## src/rtl/debounce_onepulse.sv

```systemverilog
// ---------------------------------------------------------------------------
// debounce_onepulse
//   Debounces NUM_BTN raw pushbuttons. The buttons are sampled on the rising
//   edges of a slow square wave. Each channel reports its debounced level,
//   one-clk press and release pulses, and a single one-clk long-press pulse.
//
// Ports
//   clk           system clock, the only clock in the block
//   rst_n         asynchronous active-low reset
//   clk_debounce  slow square wave from the divider, sampled as data
//   btn_in        raw asynchronous buttons, active-high          [NUM_BTN]
//   btn_level     debounced button level                         [NUM_BTN]
//   btn_press     one-clk pulse on debounced 0->1                [NUM_BTN]
//   btn_release   one-clk pulse on debounced 1->0                [NUM_BTN]
//   btn_long      one-clk pulse when a press lasts LONG_TICKS    [NUM_BTN]
// ---------------------------------------------------------------------------
module debounce_onepulse #(
    parameter int NUM_BTN    = 4,
    parameter int DB_SAMPLES = 4,
    parameter int LONG_TICKS = 64
) (
    input  logic               clk,
    input  logic               rst_n,
    input  logic               clk_debounce,
    input  logic [NUM_BTN-1:0] btn_in,
    output logic [NUM_BTN-1:0] btn_level,
    output logic [NUM_BTN-1:0] btn_press,
    output logic [NUM_BTN-1:0] btn_release,
    output logic [NUM_BTN-1:0] btn_long
);

    localparam int                CNT_W   = $clog2(LONG_TICKS + 1);
    localparam logic [CNT_W-1:0]  CNT_MAX = CNT_W'(LONG_TICKS);

    typedef enum logic [1:0] {
        IDLE    = 2'd0,
        PRESSED = 2'd1,
        HELD    = 2'd2
    } state_t;

    // Hold counter increment that saturates at LONG_TICKS instead of wrapping.
    function automatic logic [CNT_W-1:0] sat_inc(input logic [CNT_W-1:0] v);
        return (v == CNT_MAX) ? v : v + 1'b1;
    endfunction

    logic               cd_p0, cd_p1, cd_p2;
    logic [NUM_BTN-1:0] btn_p0, btn_p1;
    logic               tick;

    // Stage p0/p1: two-flop synchronizers; p2 holds the previous divider level.
    always_ff @(posedge clk or negedge rst_n) begin
        if (!rst_n) begin
            cd_p0  <= 1'b0;
            cd_p1  <= 1'b0;
            cd_p2  <= 1'b0;
            btn_p0 <= '0;
            btn_p1 <= '0;
        end else begin
            cd_p0  <= clk_debounce;
            cd_p1  <= cd_p0;
            cd_p2  <= cd_p1;
            btn_p0 <= btn_in;
            btn_p1 <= btn_p0;
        end
    end

    // Rising edge of the synchronized divider only; falling edges are ignored.
    assign tick = cd_p1 & ~cd_p2;

    for (genvar g = 0; g < NUM_BTN; g++) begin : g_ch
        logic [DB_SAMPLES-1:0] hist;
        logic                  level;
        logic                  level_d;
        logic                  press_q;
        logic                  release_q;
        logic                  long_q;
        logic                  rise;
        state_t                state, state_nxt;
        logic [CNT_W-1:0]      cnt, cnt_nxt;
        logic                  long_nxt;

        // Stage: sample history and debounced level. Everything here only
        // moves on tick, so a stalled divider freezes the channel.
        always_ff @(posedge clk or negedge rst_n) begin
            if (!rst_n) begin
                hist  <= '0;
                level <= 1'b0;
            end else begin
                if (tick) begin
                    hist <= {hist[DB_SAMPLES-2:0], btn_p1[g]};
                end
                if (&hist) begin
                    level <= 1'b1;
                end else if (~|hist) begin
                    level <= 1'b0;
                end
            end
        end

        assign rise = level & ~level_d;

        // Stage: edge pulses and press-state machine, all registered.
        always_ff @(posedge clk or negedge rst_n) begin
            if (!rst_n) begin
                level_d   <= 1'b0;
                press_q   <= 1'b0;
                release_q <= 1'b0;
                long_q    <= 1'b0;
                state     <= IDLE;
                cnt       <= '0;
            end else begin
                level_d   <= level;
                press_q   <= rise;
                release_q <= ~level & level_d;
                long_q    <= long_nxt;
                state     <= state_nxt;
                cnt       <= cnt_nxt;
            end
        end

        // A falling level always wins over reaching the long-press count, so
        // a release never carries a long pulse with it.
        always_comb begin
            state_nxt = state;
            cnt_nxt   = cnt;
            long_nxt  = 1'b0;
            case (state)
                IDLE: begin
                    cnt_nxt = '0;
                    if (rise) begin
                        state_nxt = PRESSED;
                    end
                end
                PRESSED: begin
                    if (!level) begin
                        state_nxt = IDLE;
                        cnt_nxt   = '0;
                    end else if (cnt == CNT_MAX) begin
                        state_nxt = HELD;
                        long_nxt  = 1'b1;
                    end else if (tick) begin
                        cnt_nxt = sat_inc(cnt);
                    end
                end
                HELD: begin
                    if (!level) begin
                        state_nxt = IDLE;
                        cnt_nxt   = '0;
                    end
                end
                default: begin
                    state_nxt = IDLE;
                    cnt_nxt   = '0;
                end
            endcase
        end

        assign btn_level[g]   = level;
        assign btn_press[g]   = press_q;
        assign btn_release[g] = release_q;
        assign btn_long[g]    = long_q;
    end

endmodule

```

## config.mk

```make
export PLATFORM = ihp-sg13g2
export DESIGN_NAME = debounce_onepulse
export DESIGN_NICKNAME = d
export VERILOG_FILES = /design/src/rtl/debounce_onepulse.sv
export SDC_FILE = /design/constraint.sdc
export NUM_CORES = 1
export LEC_CHECK = 0
export ABC_AREA = 0
export BUFFER_PORTS_ARGS = -buffer_cell sg13g2_buf_2
export CORE_UTILIZATION = 35
export DETAILED_ROUTE_END_ITERATION = 7
export PLACE_DENSITY = 0.55
export SETUP_SLACK_MARGIN = 0.4
export SLEW_MARGIN = 20
export SYNTH_ARGS = -nofsm -noshare
export SYNTH_HDL_FRONTEND = slang
export SYNTH_SLANG_ARGS = --single-unit
```

## constraint.sdc

```tcl
create_clock -name clk -period 1.2 [get_ports clk]
set_clock_uncertainty 0.2 [all_clocks]
set_input_delay 0.06 -clock clk [delete_from_list [all_inputs] [get_ports clk]]
set_output_delay 0.06 -clock clk [all_outputs]
set_load 0.05 [all_outputs]
```

==> results of run 1 <==
## layer usage
metal   routed length, um  vias to the layer above  global-route usage
Metal1                  -                     1622                   -
Metal4                184                        0                   0
Metal3               4962                       50             0.08227
Metal5                  0                        -                   0
Metal2               6759                     1397              0.1418
## power by group
group          switching (uW)  internal [uW]
Sequential                193           4240
Clock                     906           2040
Combinational             671            850
Total                    1770           7130
## state kept, by name (all words and copies together), names as in the netlist
name	flops
cd_p1	1
g_ch.hist	16
g_ch.level_d	4
btn_p0	4
cd_p2	1
g_ch.cnt	28
g_ch.release_q	4
g_ch.press_q	4
btn_p1	4
g_ch.state	8
g_ch.long_q	4
g_ch.level	4
cd_p0	1
## repair_timing
item / CTS / global route
hold endpoints to repair: 21 / 8
hold buffers: 7 / 2
resized for setup: 106 / 56
setup buffers: 40 / 23
setup endpoints to repair: 79 / 155
cloned: 0 / 0
pin swaps: 28 / 21
## final timing paths
path	end	slack [ns]
setup / recovery	g_ch[1].cnt[6]	0.03
hold / removal	btn_p1[1]	-0.008
setup reg to reg	g_ch[1].cnt[6]	0.03
hold reg to reg	btn_p1[1]	-0.008
max in group asynchronous	g_ch[2].state[0]	0.21
min in group asynchronous	g_ch[0].cnt[1]	0.27
## stage by stage
step	power (uW)	area (sq um)	hold slack, ns	setup TNS, ns	utilization
3_3_place_gp	5280	7365	-0.04891	0	0.3888
3_5_place_dp	5293	7365	-0.04895	-0.001447	0.3888
2_1_floorplan	5033	7020	-0.1078	0	-
5_1_grt	9227	9849	-0.002680	-0.1619	0.5199
6_report	8904	9849	-0.008202	0	0.5199
4_1_cts	8746	9270	-0.01041	0	0.4894
## synth_stat cells
cell	count	area, sq um
dfrbpq_1	83	4066
a21oi_1	28	254.0
nor2_1	26	188.7
o21ai_1	24	217.7
mux2_1	20	362.9
buf_1	19	137.9
nand3_1	18	163.3
nor3_1	18	163.3
inv_1	14	76.20
and2_1	12	108.9
nand2_1	12	87.09
nor2b_1	12	108.9
nand2b_1	11	99.79
nand4_1	11	119.8
a21o_1	9	114.3
nor4_1	7	76.20
a22oi_1	6	65.09
nand3b_1	6	76.20
or3_1	5	63.50
and3_1	3	38.10
and4_1	3	43.55
buf_2	3	27.22
xnor2_1	3	43.55
buf_4	2	29.03
nor2b_2	2	25.40
or2_1	2	18.14
xor2_1	2	29.03
a21oi_2	1	14.52
buf_8	1	23.59
## critical path, cell delays in order, from the launching register on
cell	delay, ns
dfrbpq_2	0.19
buf_1	0.08
nand3b_1	0.16
nor3_2	0.15
mux2_1	0.20
o21ai_1	0.08
## final cells by class
class	instances	area (sq um)
fill	1000	9094
sequential	83	4142
multi-input combinational	241	2762
timing repair buffer	141	2023
clock buffer	19	763.9
inverter	14	87.09
clock inverter	13	70.76
## kinds of logic after synthesis
| kind of cell | Yosys count | share of synthesized area |
|---|---|---|
| compound gates | 68 | 0.09729 |
| xor+xnor | 5 | 0.01061 |
| simple gates | 148 | 0.2018 |
| mux | 20 | 0.05304 |
| flops | 83 | 0.5943 |
| buf+inv | 39 | 0.04296 |
==> impl_metrics.ini, run 1 <==
[routing]
dr.pass1.iters = 4
drc = 0
routed_wirelength_mm = 11.91
drt_iter0_drc = 137
ant_nets = 0
wire_per_inst_um = 23.30
routed_via_density = 6.006
num_vias = 3069

[run]
maxCapViolations = 0

[synth]
seq_area_frac_synth = 0.5943
synth_cells = 363
syn-cell-area_sq_um = 6842
synth-seq-cells = 83
synth-warning-count = 1
synth_cell_types = 29
syn_nets = 370
postSynthAreaPerCell_sq_um = 18.85

[grt]
antenna_found_initial = 0
track_usage = 0.05431
grt_max_degree = 17
grt_pass1_wl_mm = 19.27
grt_pass1_vias = 3150
grt-ovfl-total = 0

[clock_tree]
cts_tree = done
insertion_delay_ns = 0.29
cts-root-buf = buf_8
h-tree-depth = 4
cts_made_buffers = 17
cts_buffer_depth = 2
cts_sinks = 83
clkTransAtPathRegs_ns = 0.03

[critical_path]
worstPathMaxFanout = 3
cp-end-kind = register
worst_setup_path_start_kind = register
reg2reg_depth = 5
r2r-start = cd_p1
critical_path.startpoint = cd_p1
cp.required_ns = 1.17
worst-setup-path-type = reg2reg
crit_arrival_ns = 1.13

[floorplanning]
core_sq_um = 18940
rows = 36
start_util = 0.3612
nWellTaps = 0
die_h_um = 174.8
die_area_sq_um = 30560
io_pins = 23
die_w_um = 174.8

[place]
place_congestion = 0.4619
dp_hpwl_mm = 7.404
dpl_worst_slack_ns = -0.001447
port-buffer-count = 22
dp.cells = 407

[layout]
fin_cells = 511
n_antenna_cell = 0
area_growth_pct = 43.94
final_cell_mix = 59 x buf_1, 42 x dfrbpq_2, 41 x dfrbpq_1
drive_above_1_share = 0.3738
final_common_cell = buf_1
nets = 505

[power_and_ir_drop]
leakagePower_uw = 0.6627
ir_drop_v = 0.01168
p_per_area_nw_per_um2 = 904.1

[timing]
setup_viol = 0
timing.final.ws_setup_ns = 0.03260
hold_viol_final = 2
finalHoldWorstSlack_ns = -0.008202
fmax_mhz = 856.6
drv_fanout = 1
fin_crit_sh = 0.9728
slew_viol_final = 0
worst_pin_slew_ns = 0.2391
rsz0062_at_grt = true
relSlewSlack = 0.9046
finalCriticalPeriod_ns = 1.167

[run_status]
status = finished with violations
violations = hold timing, fanout limit

[hold_path]
min_from = btn_p0[1]
whs_path_depth = 0
hp-class = reg2reg
Power figures use the tool's default switching activity.
==> run 2: changes to the inputs <==
CORE_ASPECT_RATIO = 0.6   (was not set)
==> run 2 against run 1 <==
Largest cell class unchanged. Highest routed layer unchanged. Final cell count down 2.3%. Die area increased by 1.1%. The flow finishes with violations (hold timing, fanout limit, setup timing). Clock power is essentially flat. Core utilization about the same. Critical path depth up 2. Wire length increased by 8.4%. Power is 2.3% higher. Register-to-register slack lost 0.03 ns. Maximum frequency shrank 2.8%. Sequential share of layout area fell by 0.22 points.
==> impl_metrics.ini, run 2 (same netlist as run 1, synthesis figures left out) <==
[critical_path]
slowest_delay_ns = 0.20
crit_slowest_cell = dfrbpq_2
worst_setup_path_start_kind = register
crit_chain = nor2b_2 > buf_8 > buf_1 > buf_8 > nand3_1 > xor2_1 > o21ai_1
worstPathMaxFanout = 6
path_buf_inv = 3
cp-end-kind = register
cp_top_family = buffers and inverters
worst-setup-path-type = reg2reg
crit_top_cell = buf_8
crit_arrival_ns = 1.18
cp.required_ns = 1.17

[timing]
fin_crit_sh = 1.001
finalHoldWorstSlack_ns = -0.02346
fmax_mhz = 832.4
timing.final.ws_setup_ns = -0.001357
slew_viol_final = 0
hold_viol_final = 9
rsz0062_at_grt = true
relSlewSlack = 0.9060
drv_fanout = 1
finalCriticalPeriod_ns = 1.201
setup_viol = 1
worst_pin_slew_ns = 0.2358

[power_and_ir_drop]
power.switching_uw = 1848
leakagePower_uw = 0.6669
clock_power_share = 0.326
switching_share = 0.2029
internal-power_uw = 7259
p_comb_frac = 0.186
seq_power_share = 0.487
fin_total_pwr_uw = 9108
p_per_area_nw_per_um2 = 918.7
ir_drop_v = 0.01173

[hold_path]
hp-class = in2async

[floorplanning]
core_sq_um = 19050
io_pins = 23
nWellTaps = 0
die_area_sq_um = 30880
die_h_um = 143.3
die_w_um = 215.5
rows = 28
start_util = 0.3591

[routing]
routed_via_density = 6.162
ant_nets = 0
drc = 0
dr.pass1.iters = 4
num_vias = 3075
drt_iter0_drc = 93
routed_wirelength_mm = 12.91
wire_per_inst_um = 25.87

[layout]
design_area_sq_um = 9914
postLayoutCoreUtil = 0.5204
final_cell_mix = 46 x buf_1, 45 x dfrbpq_2, 38 x dfrbpq_1, 38 x buf_8, 26 x buf_16
drive_above_1_share = 0.3948
n_antenna_cell = 0
largest_register = g_ch.cnt
nets = 493
largest_reg_flops = 28
reg.largest.list = g_ch.cnt: 28 flops, g_ch.hist: 16 flops, g_ch.state: 8 flops
area_growth_pct = 44.90
final_common_cell = buf_1

[clock_tree]
cts_sinks = 83
h-tree-depth = 4
cts_tree = done
cts_made_buffers = 17
cts-hold-fix-buffers = 6
insertion_delay_ns = 0.30
cts-root-buf = buf_8
clkTransAtPathRegs_ns = 0.03
cts_buffer_depth = 2

[grt]
grt_max_degree = 17
grt-ovfl-total = 0
track_usage = 0.05669
antenna_found_initial = 0
grt_pass1_wl_mm = 19.90
grt_pass1_vias = 3128

[place]
place_congestion = 0.4644
place_area_sq_um = 7372
port-buffer-count = 22
dp_hpwl_mm = 8.041

[run_status]
violations = hold timing, fanout limit, setup timing
status = finished with violations

[run]
maxCapViolations = 0
## run 2: cell type report
cell class,instances,area [sq um]
sequential,83,4148
inverter,14,103.4
fill,1023,9137
multi-input combinational,241,2758
clock buffer,19,763.9
timing repair buffer,129,2070
clock inverter,13,70.76
## run 2: repair_timing
item,4_1_cts,5_1_grt
gates resized for setup,108,69
pin swaps,24,19
setup endpoints to repair,78,104
setup buffers,40,15
endpoints found under the hold margin,20,3
## run 2: power groups by stage
stage                     sequential (uW)  combinational, uW  clock [uW]
after detailed placement             4420                899           0
final                                4440               1700        2970
after CTS                            4410               1490        3020
after global placement               4420                894           0
after global routing                 4470               1790        3140
after floorplan                      4370                665           0
## run 2: path summary, 6_finish.rpt
path,from,end,slack (ns),depth (start not counted)
max in group asynchronous,rst_n,g_ch[0].release_q,0.46,4
min in group clk,btn_p0[3],btn_p1[3],-0.01,0
worst min-delay path,rst_n,g_ch[1].release_q,-0.02,2
worst min register to register,btn_p0[3],btn_p1[3],-0.01,0
worst max-delay path,cd_p1,g_ch[2].cnt[3],-0.001,7
worst max register to register,cd_p1,g_ch[2].cnt[3],-0.001,7
## run 2: through the flow
stage               cells  setup WS [ns]  hold slack [ns]    TNS, ns
CTS                   484        0.04512         -0.01608          0
floorplan             363         0.1345          -0.1078          0
detailed placement    406        -0.1354         -0.04735    -0.2883
global placement      406      0.0005410         -0.04745          0
global route          499       -0.06100        -0.007419    -0.4526
finish                499      -0.001357         -0.02346  -0.001357
## run 2: per-layer routing
layer   share of wire  vias to the layer above  track usage  wire length [um]
Metal1              -                     1592            -                 -
Metal2           0.51                     1435       0.1259              6569
Metal3           0.48                       48       0.1030              6213
Metal4         0.0098                        0            0               126
Metal5              0                        -            0                 0
## run 2: worst reg2reg max path: cells and delay by family, from the launching register on
kind | cells | stage delay [ns]
compound gates | 1 | 0.08
xor+xnor | 1 | 0.11
buf+inv | 3 | 0.27
flops | 1 | 0.20
simple gates | 2 | 0.21
==> run 3: changes to the inputs <==
PLACE_DENSITY = 0.53   (was 0.55)
REMOVE_ABC_BUFFERS = 1   (was not set)
clock period = 1.28 ns   (was 1.2 ns; I/O delays follow)
==> run 3 against run 2 <==
The run ends with fanout limit unresolved. Flip-flop and latch count is the same. Critical path depth did not move. Sequential share of layout area rose by 1.4 points. Power is 11% lower. Via count fell by 1.1%. Register-to-register slack better by 0.03 ns. Global-route usage hardly changed. Maximum frequency is 3.6% lower. Setup slack gained 0.035 ns. Clock power fell by 7.1%. Largest cell class unchanged. Largest power group unchanged.
==> impl_metrics.ini, run 3 (same netlist as run 1, synthesis figures left out) <==
[critical_path]
reg2reg_depth = 7
cp.required_ns = 1.25
crit_chain = buf_8 > nor2b_2 > buf_2 > buf_8 > o21ai_1 > a21oi_1 > mux2_1
cp-end-kind = register
crit_arrival_ns = 1.22
crit_top_cell = buf_8
slowest_delay_ns = 0.20
cp_top_family = buffers and inverters
worst-setup-path-type = reg2reg
worst_setup_path_start_kind = register
crit_slowest_cell = dfrbpq_2
worstPathMaxFanout = 5
path_buf_inv = 3
crit_cells = 7

[layout]
largest_reg_flops = 28
final_cell_mix = 57 x dfrbpq_1, 49 x buf_1, 34 x buf_2
nets = 496
area_growth_pct = 39.09
largest_register = g_ch.cnt
n_antenna_cell = 0
postLayoutCoreUtil = 0.4995
drive_above_1_share = 0.3160
reg.largest.list = g_ch.cnt: 28 flops, g_ch.hist: 16 flops, g_ch.state: 8 flops
final_common_cell = dfrbpq_1

[floorplanning]
io_pins = 23
nWellTaps = 0
die_h_um = 143.3
die_area_sq_um = 30880
core_sq_um = 19050
rows = 28
start_util = 0.3591
die_w_um = 215.5

[power_and_ir_drop]
power.switching_uw = 1633
switching_share = 0.2006
p_comb_frac = 0.152
ir_drop_v = 0.008217
p_per_area_nw_per_um2 = 855.5
clock_power_share = 0.339
leakagePower_uw = 0.6804
seq_power_share = 0.508
internal-power_uw = 6508

[routing]
drc = 0
dr.pass1.iters = 4
wire_per_inst_um = 25.01
num_vias = 3042
ant_nets = 0
routed_wirelength_mm = 12.51
drt_iter0_drc = 222
routed_via_density = 6.084

[place]
port-buffer-count = 22
place_congestion = 0.4571
dp_hpwl_mm = 7.719
dpl_worst_slack_ns = 0.004852

[grt]
metal2_usage = 0.1256
use_metal4 = 0
track_usage = 0.05631
grt_max_degree = 17
busiest_layer = Metal2
grt_pass1_wl_mm = 20.02
antenna_found_initial = 0
grtUsagemetal3 = 0.1018
grt-ovfl-total = 0
grt_pass1_vias = 3269

[clock_tree]
cts-root-buf = buf_8
cts_made_buffers = 17
cts_sinks = 83
insertion_delay_ns = 0.29
cts_buffer_depth = 2
h-tree-depth = 4
cts_tree = done
clkTransAtPathRegs_ns = 0.03

[run_status]
violations = fanout limit
status = finished with violations

[timing]
fmax_mhz = 802.1
drv_fanout = 1
timing.final.ws_setup_ns = 0.03335
slew_viol_final = 0
worst_pin_slew_ns = 0.2319
hold_viol_final = 0
rsz0062_at_grt = true
finalCriticalPeriod_ns = 1.247
fin_crit_sh = 0.9739
setup_viol = 0
relSlewSlack = 0.9075

[hold_path]
hp-class = in2async

[run]
maxCapViolations = 0
run 3: cell count changes in the layout (fill, tap and decap cells not counted), moves of 4 or more:
cell           previous run  this run
a21oi_2                  11         6
buf_8                    38        32
dfrbpq_1                 38        57
dfrbpq_2                 45        26
buf_2                    25        34
a21oi_1                  18        23
nor2_2                    8         4
buf_16                   26        20
dlygate4sd3_1             5         9
nor2_1                   18        22
run 3: layer usage:
metal,wire length (um),up-vias
Metal5,0,-
Metal2,6387,1402
Metal4,166,0
Metal3,5951,42
Metal1,-,1598
run 3: area by class of cell:
cell class	count	area, sq um
Clock buffer	17	749.3
Clock inverter	13	70.76
Fill cell	1045	9535
Inverter	14	81.65
Multi-Input combinational cell	241	2705
Sequential cell	83	4113
Timing Repair Buffer	132	1796
run 3: final timing paths:
check | slack, ns | endpoint | from
max reg2reg | 0.03 | g_ch[2].cnt[6] | cd_p2
min | 0.001 | g_ch[1].cnt[3] | rst_n
min reg2reg | 0.01 | btn_p1[1] | btn_p0[1]
max in group asynchronous | 0.53 | g_ch[3].state[1] | rst_n
min in group clk | 0.01 | btn_p1[1] | btn_p0[1]
max | 0.03 | g_ch[2].cnt[6] | cd_p2
run 3: power by group through the flow:
stage               logic [uW]  clock network (uW)  registers (uW)
floorplan                  345                   0            4270
global placement           811                   0            4130
detailed placement         812                   0            4140
CTS                       1100                2800            4110
global route              1330                2930            4170
finish                    1240                2760            4140
run 3: repair_timing:
action                     4_1_cts  5_1_grt
pin swaps                       34       26
setup endpoints to repair       77      138
resized for setup               92       62
gates cloned                     0        0
hold buffers                     9        1
hold endpoints to repair        21        2
setup buffers                   41       13
run 3: stage by stage:
| stage | total power (uW) | area (sq um) | hold slack, ns | TNS [ns] | cells |
|---|---|---|---|---|---|
| final | 8142 | 9517 | 0.001014 | 0 | 500 |
| after global routing | 8424 | 9517 | 0.008198 | -0.04772 | 500 |
| after CTS | 8013 | 9032 | 0.003244 | 0 | 486 |
| after detailed placement | 4952 | 7241 | -0.04487 | 0 | 406 |
| after global placement | 4942 | 7241 | -0.04528 | 0 | 406 |
| after floorplan | 4620 | 6624 | -0.1038 | -0.4306 | 338 |
run 3: tightest hold or removal path: stages:
cell	delay [ns]
buf_2	0.08
buf_2	0.13
buf_8	0.11
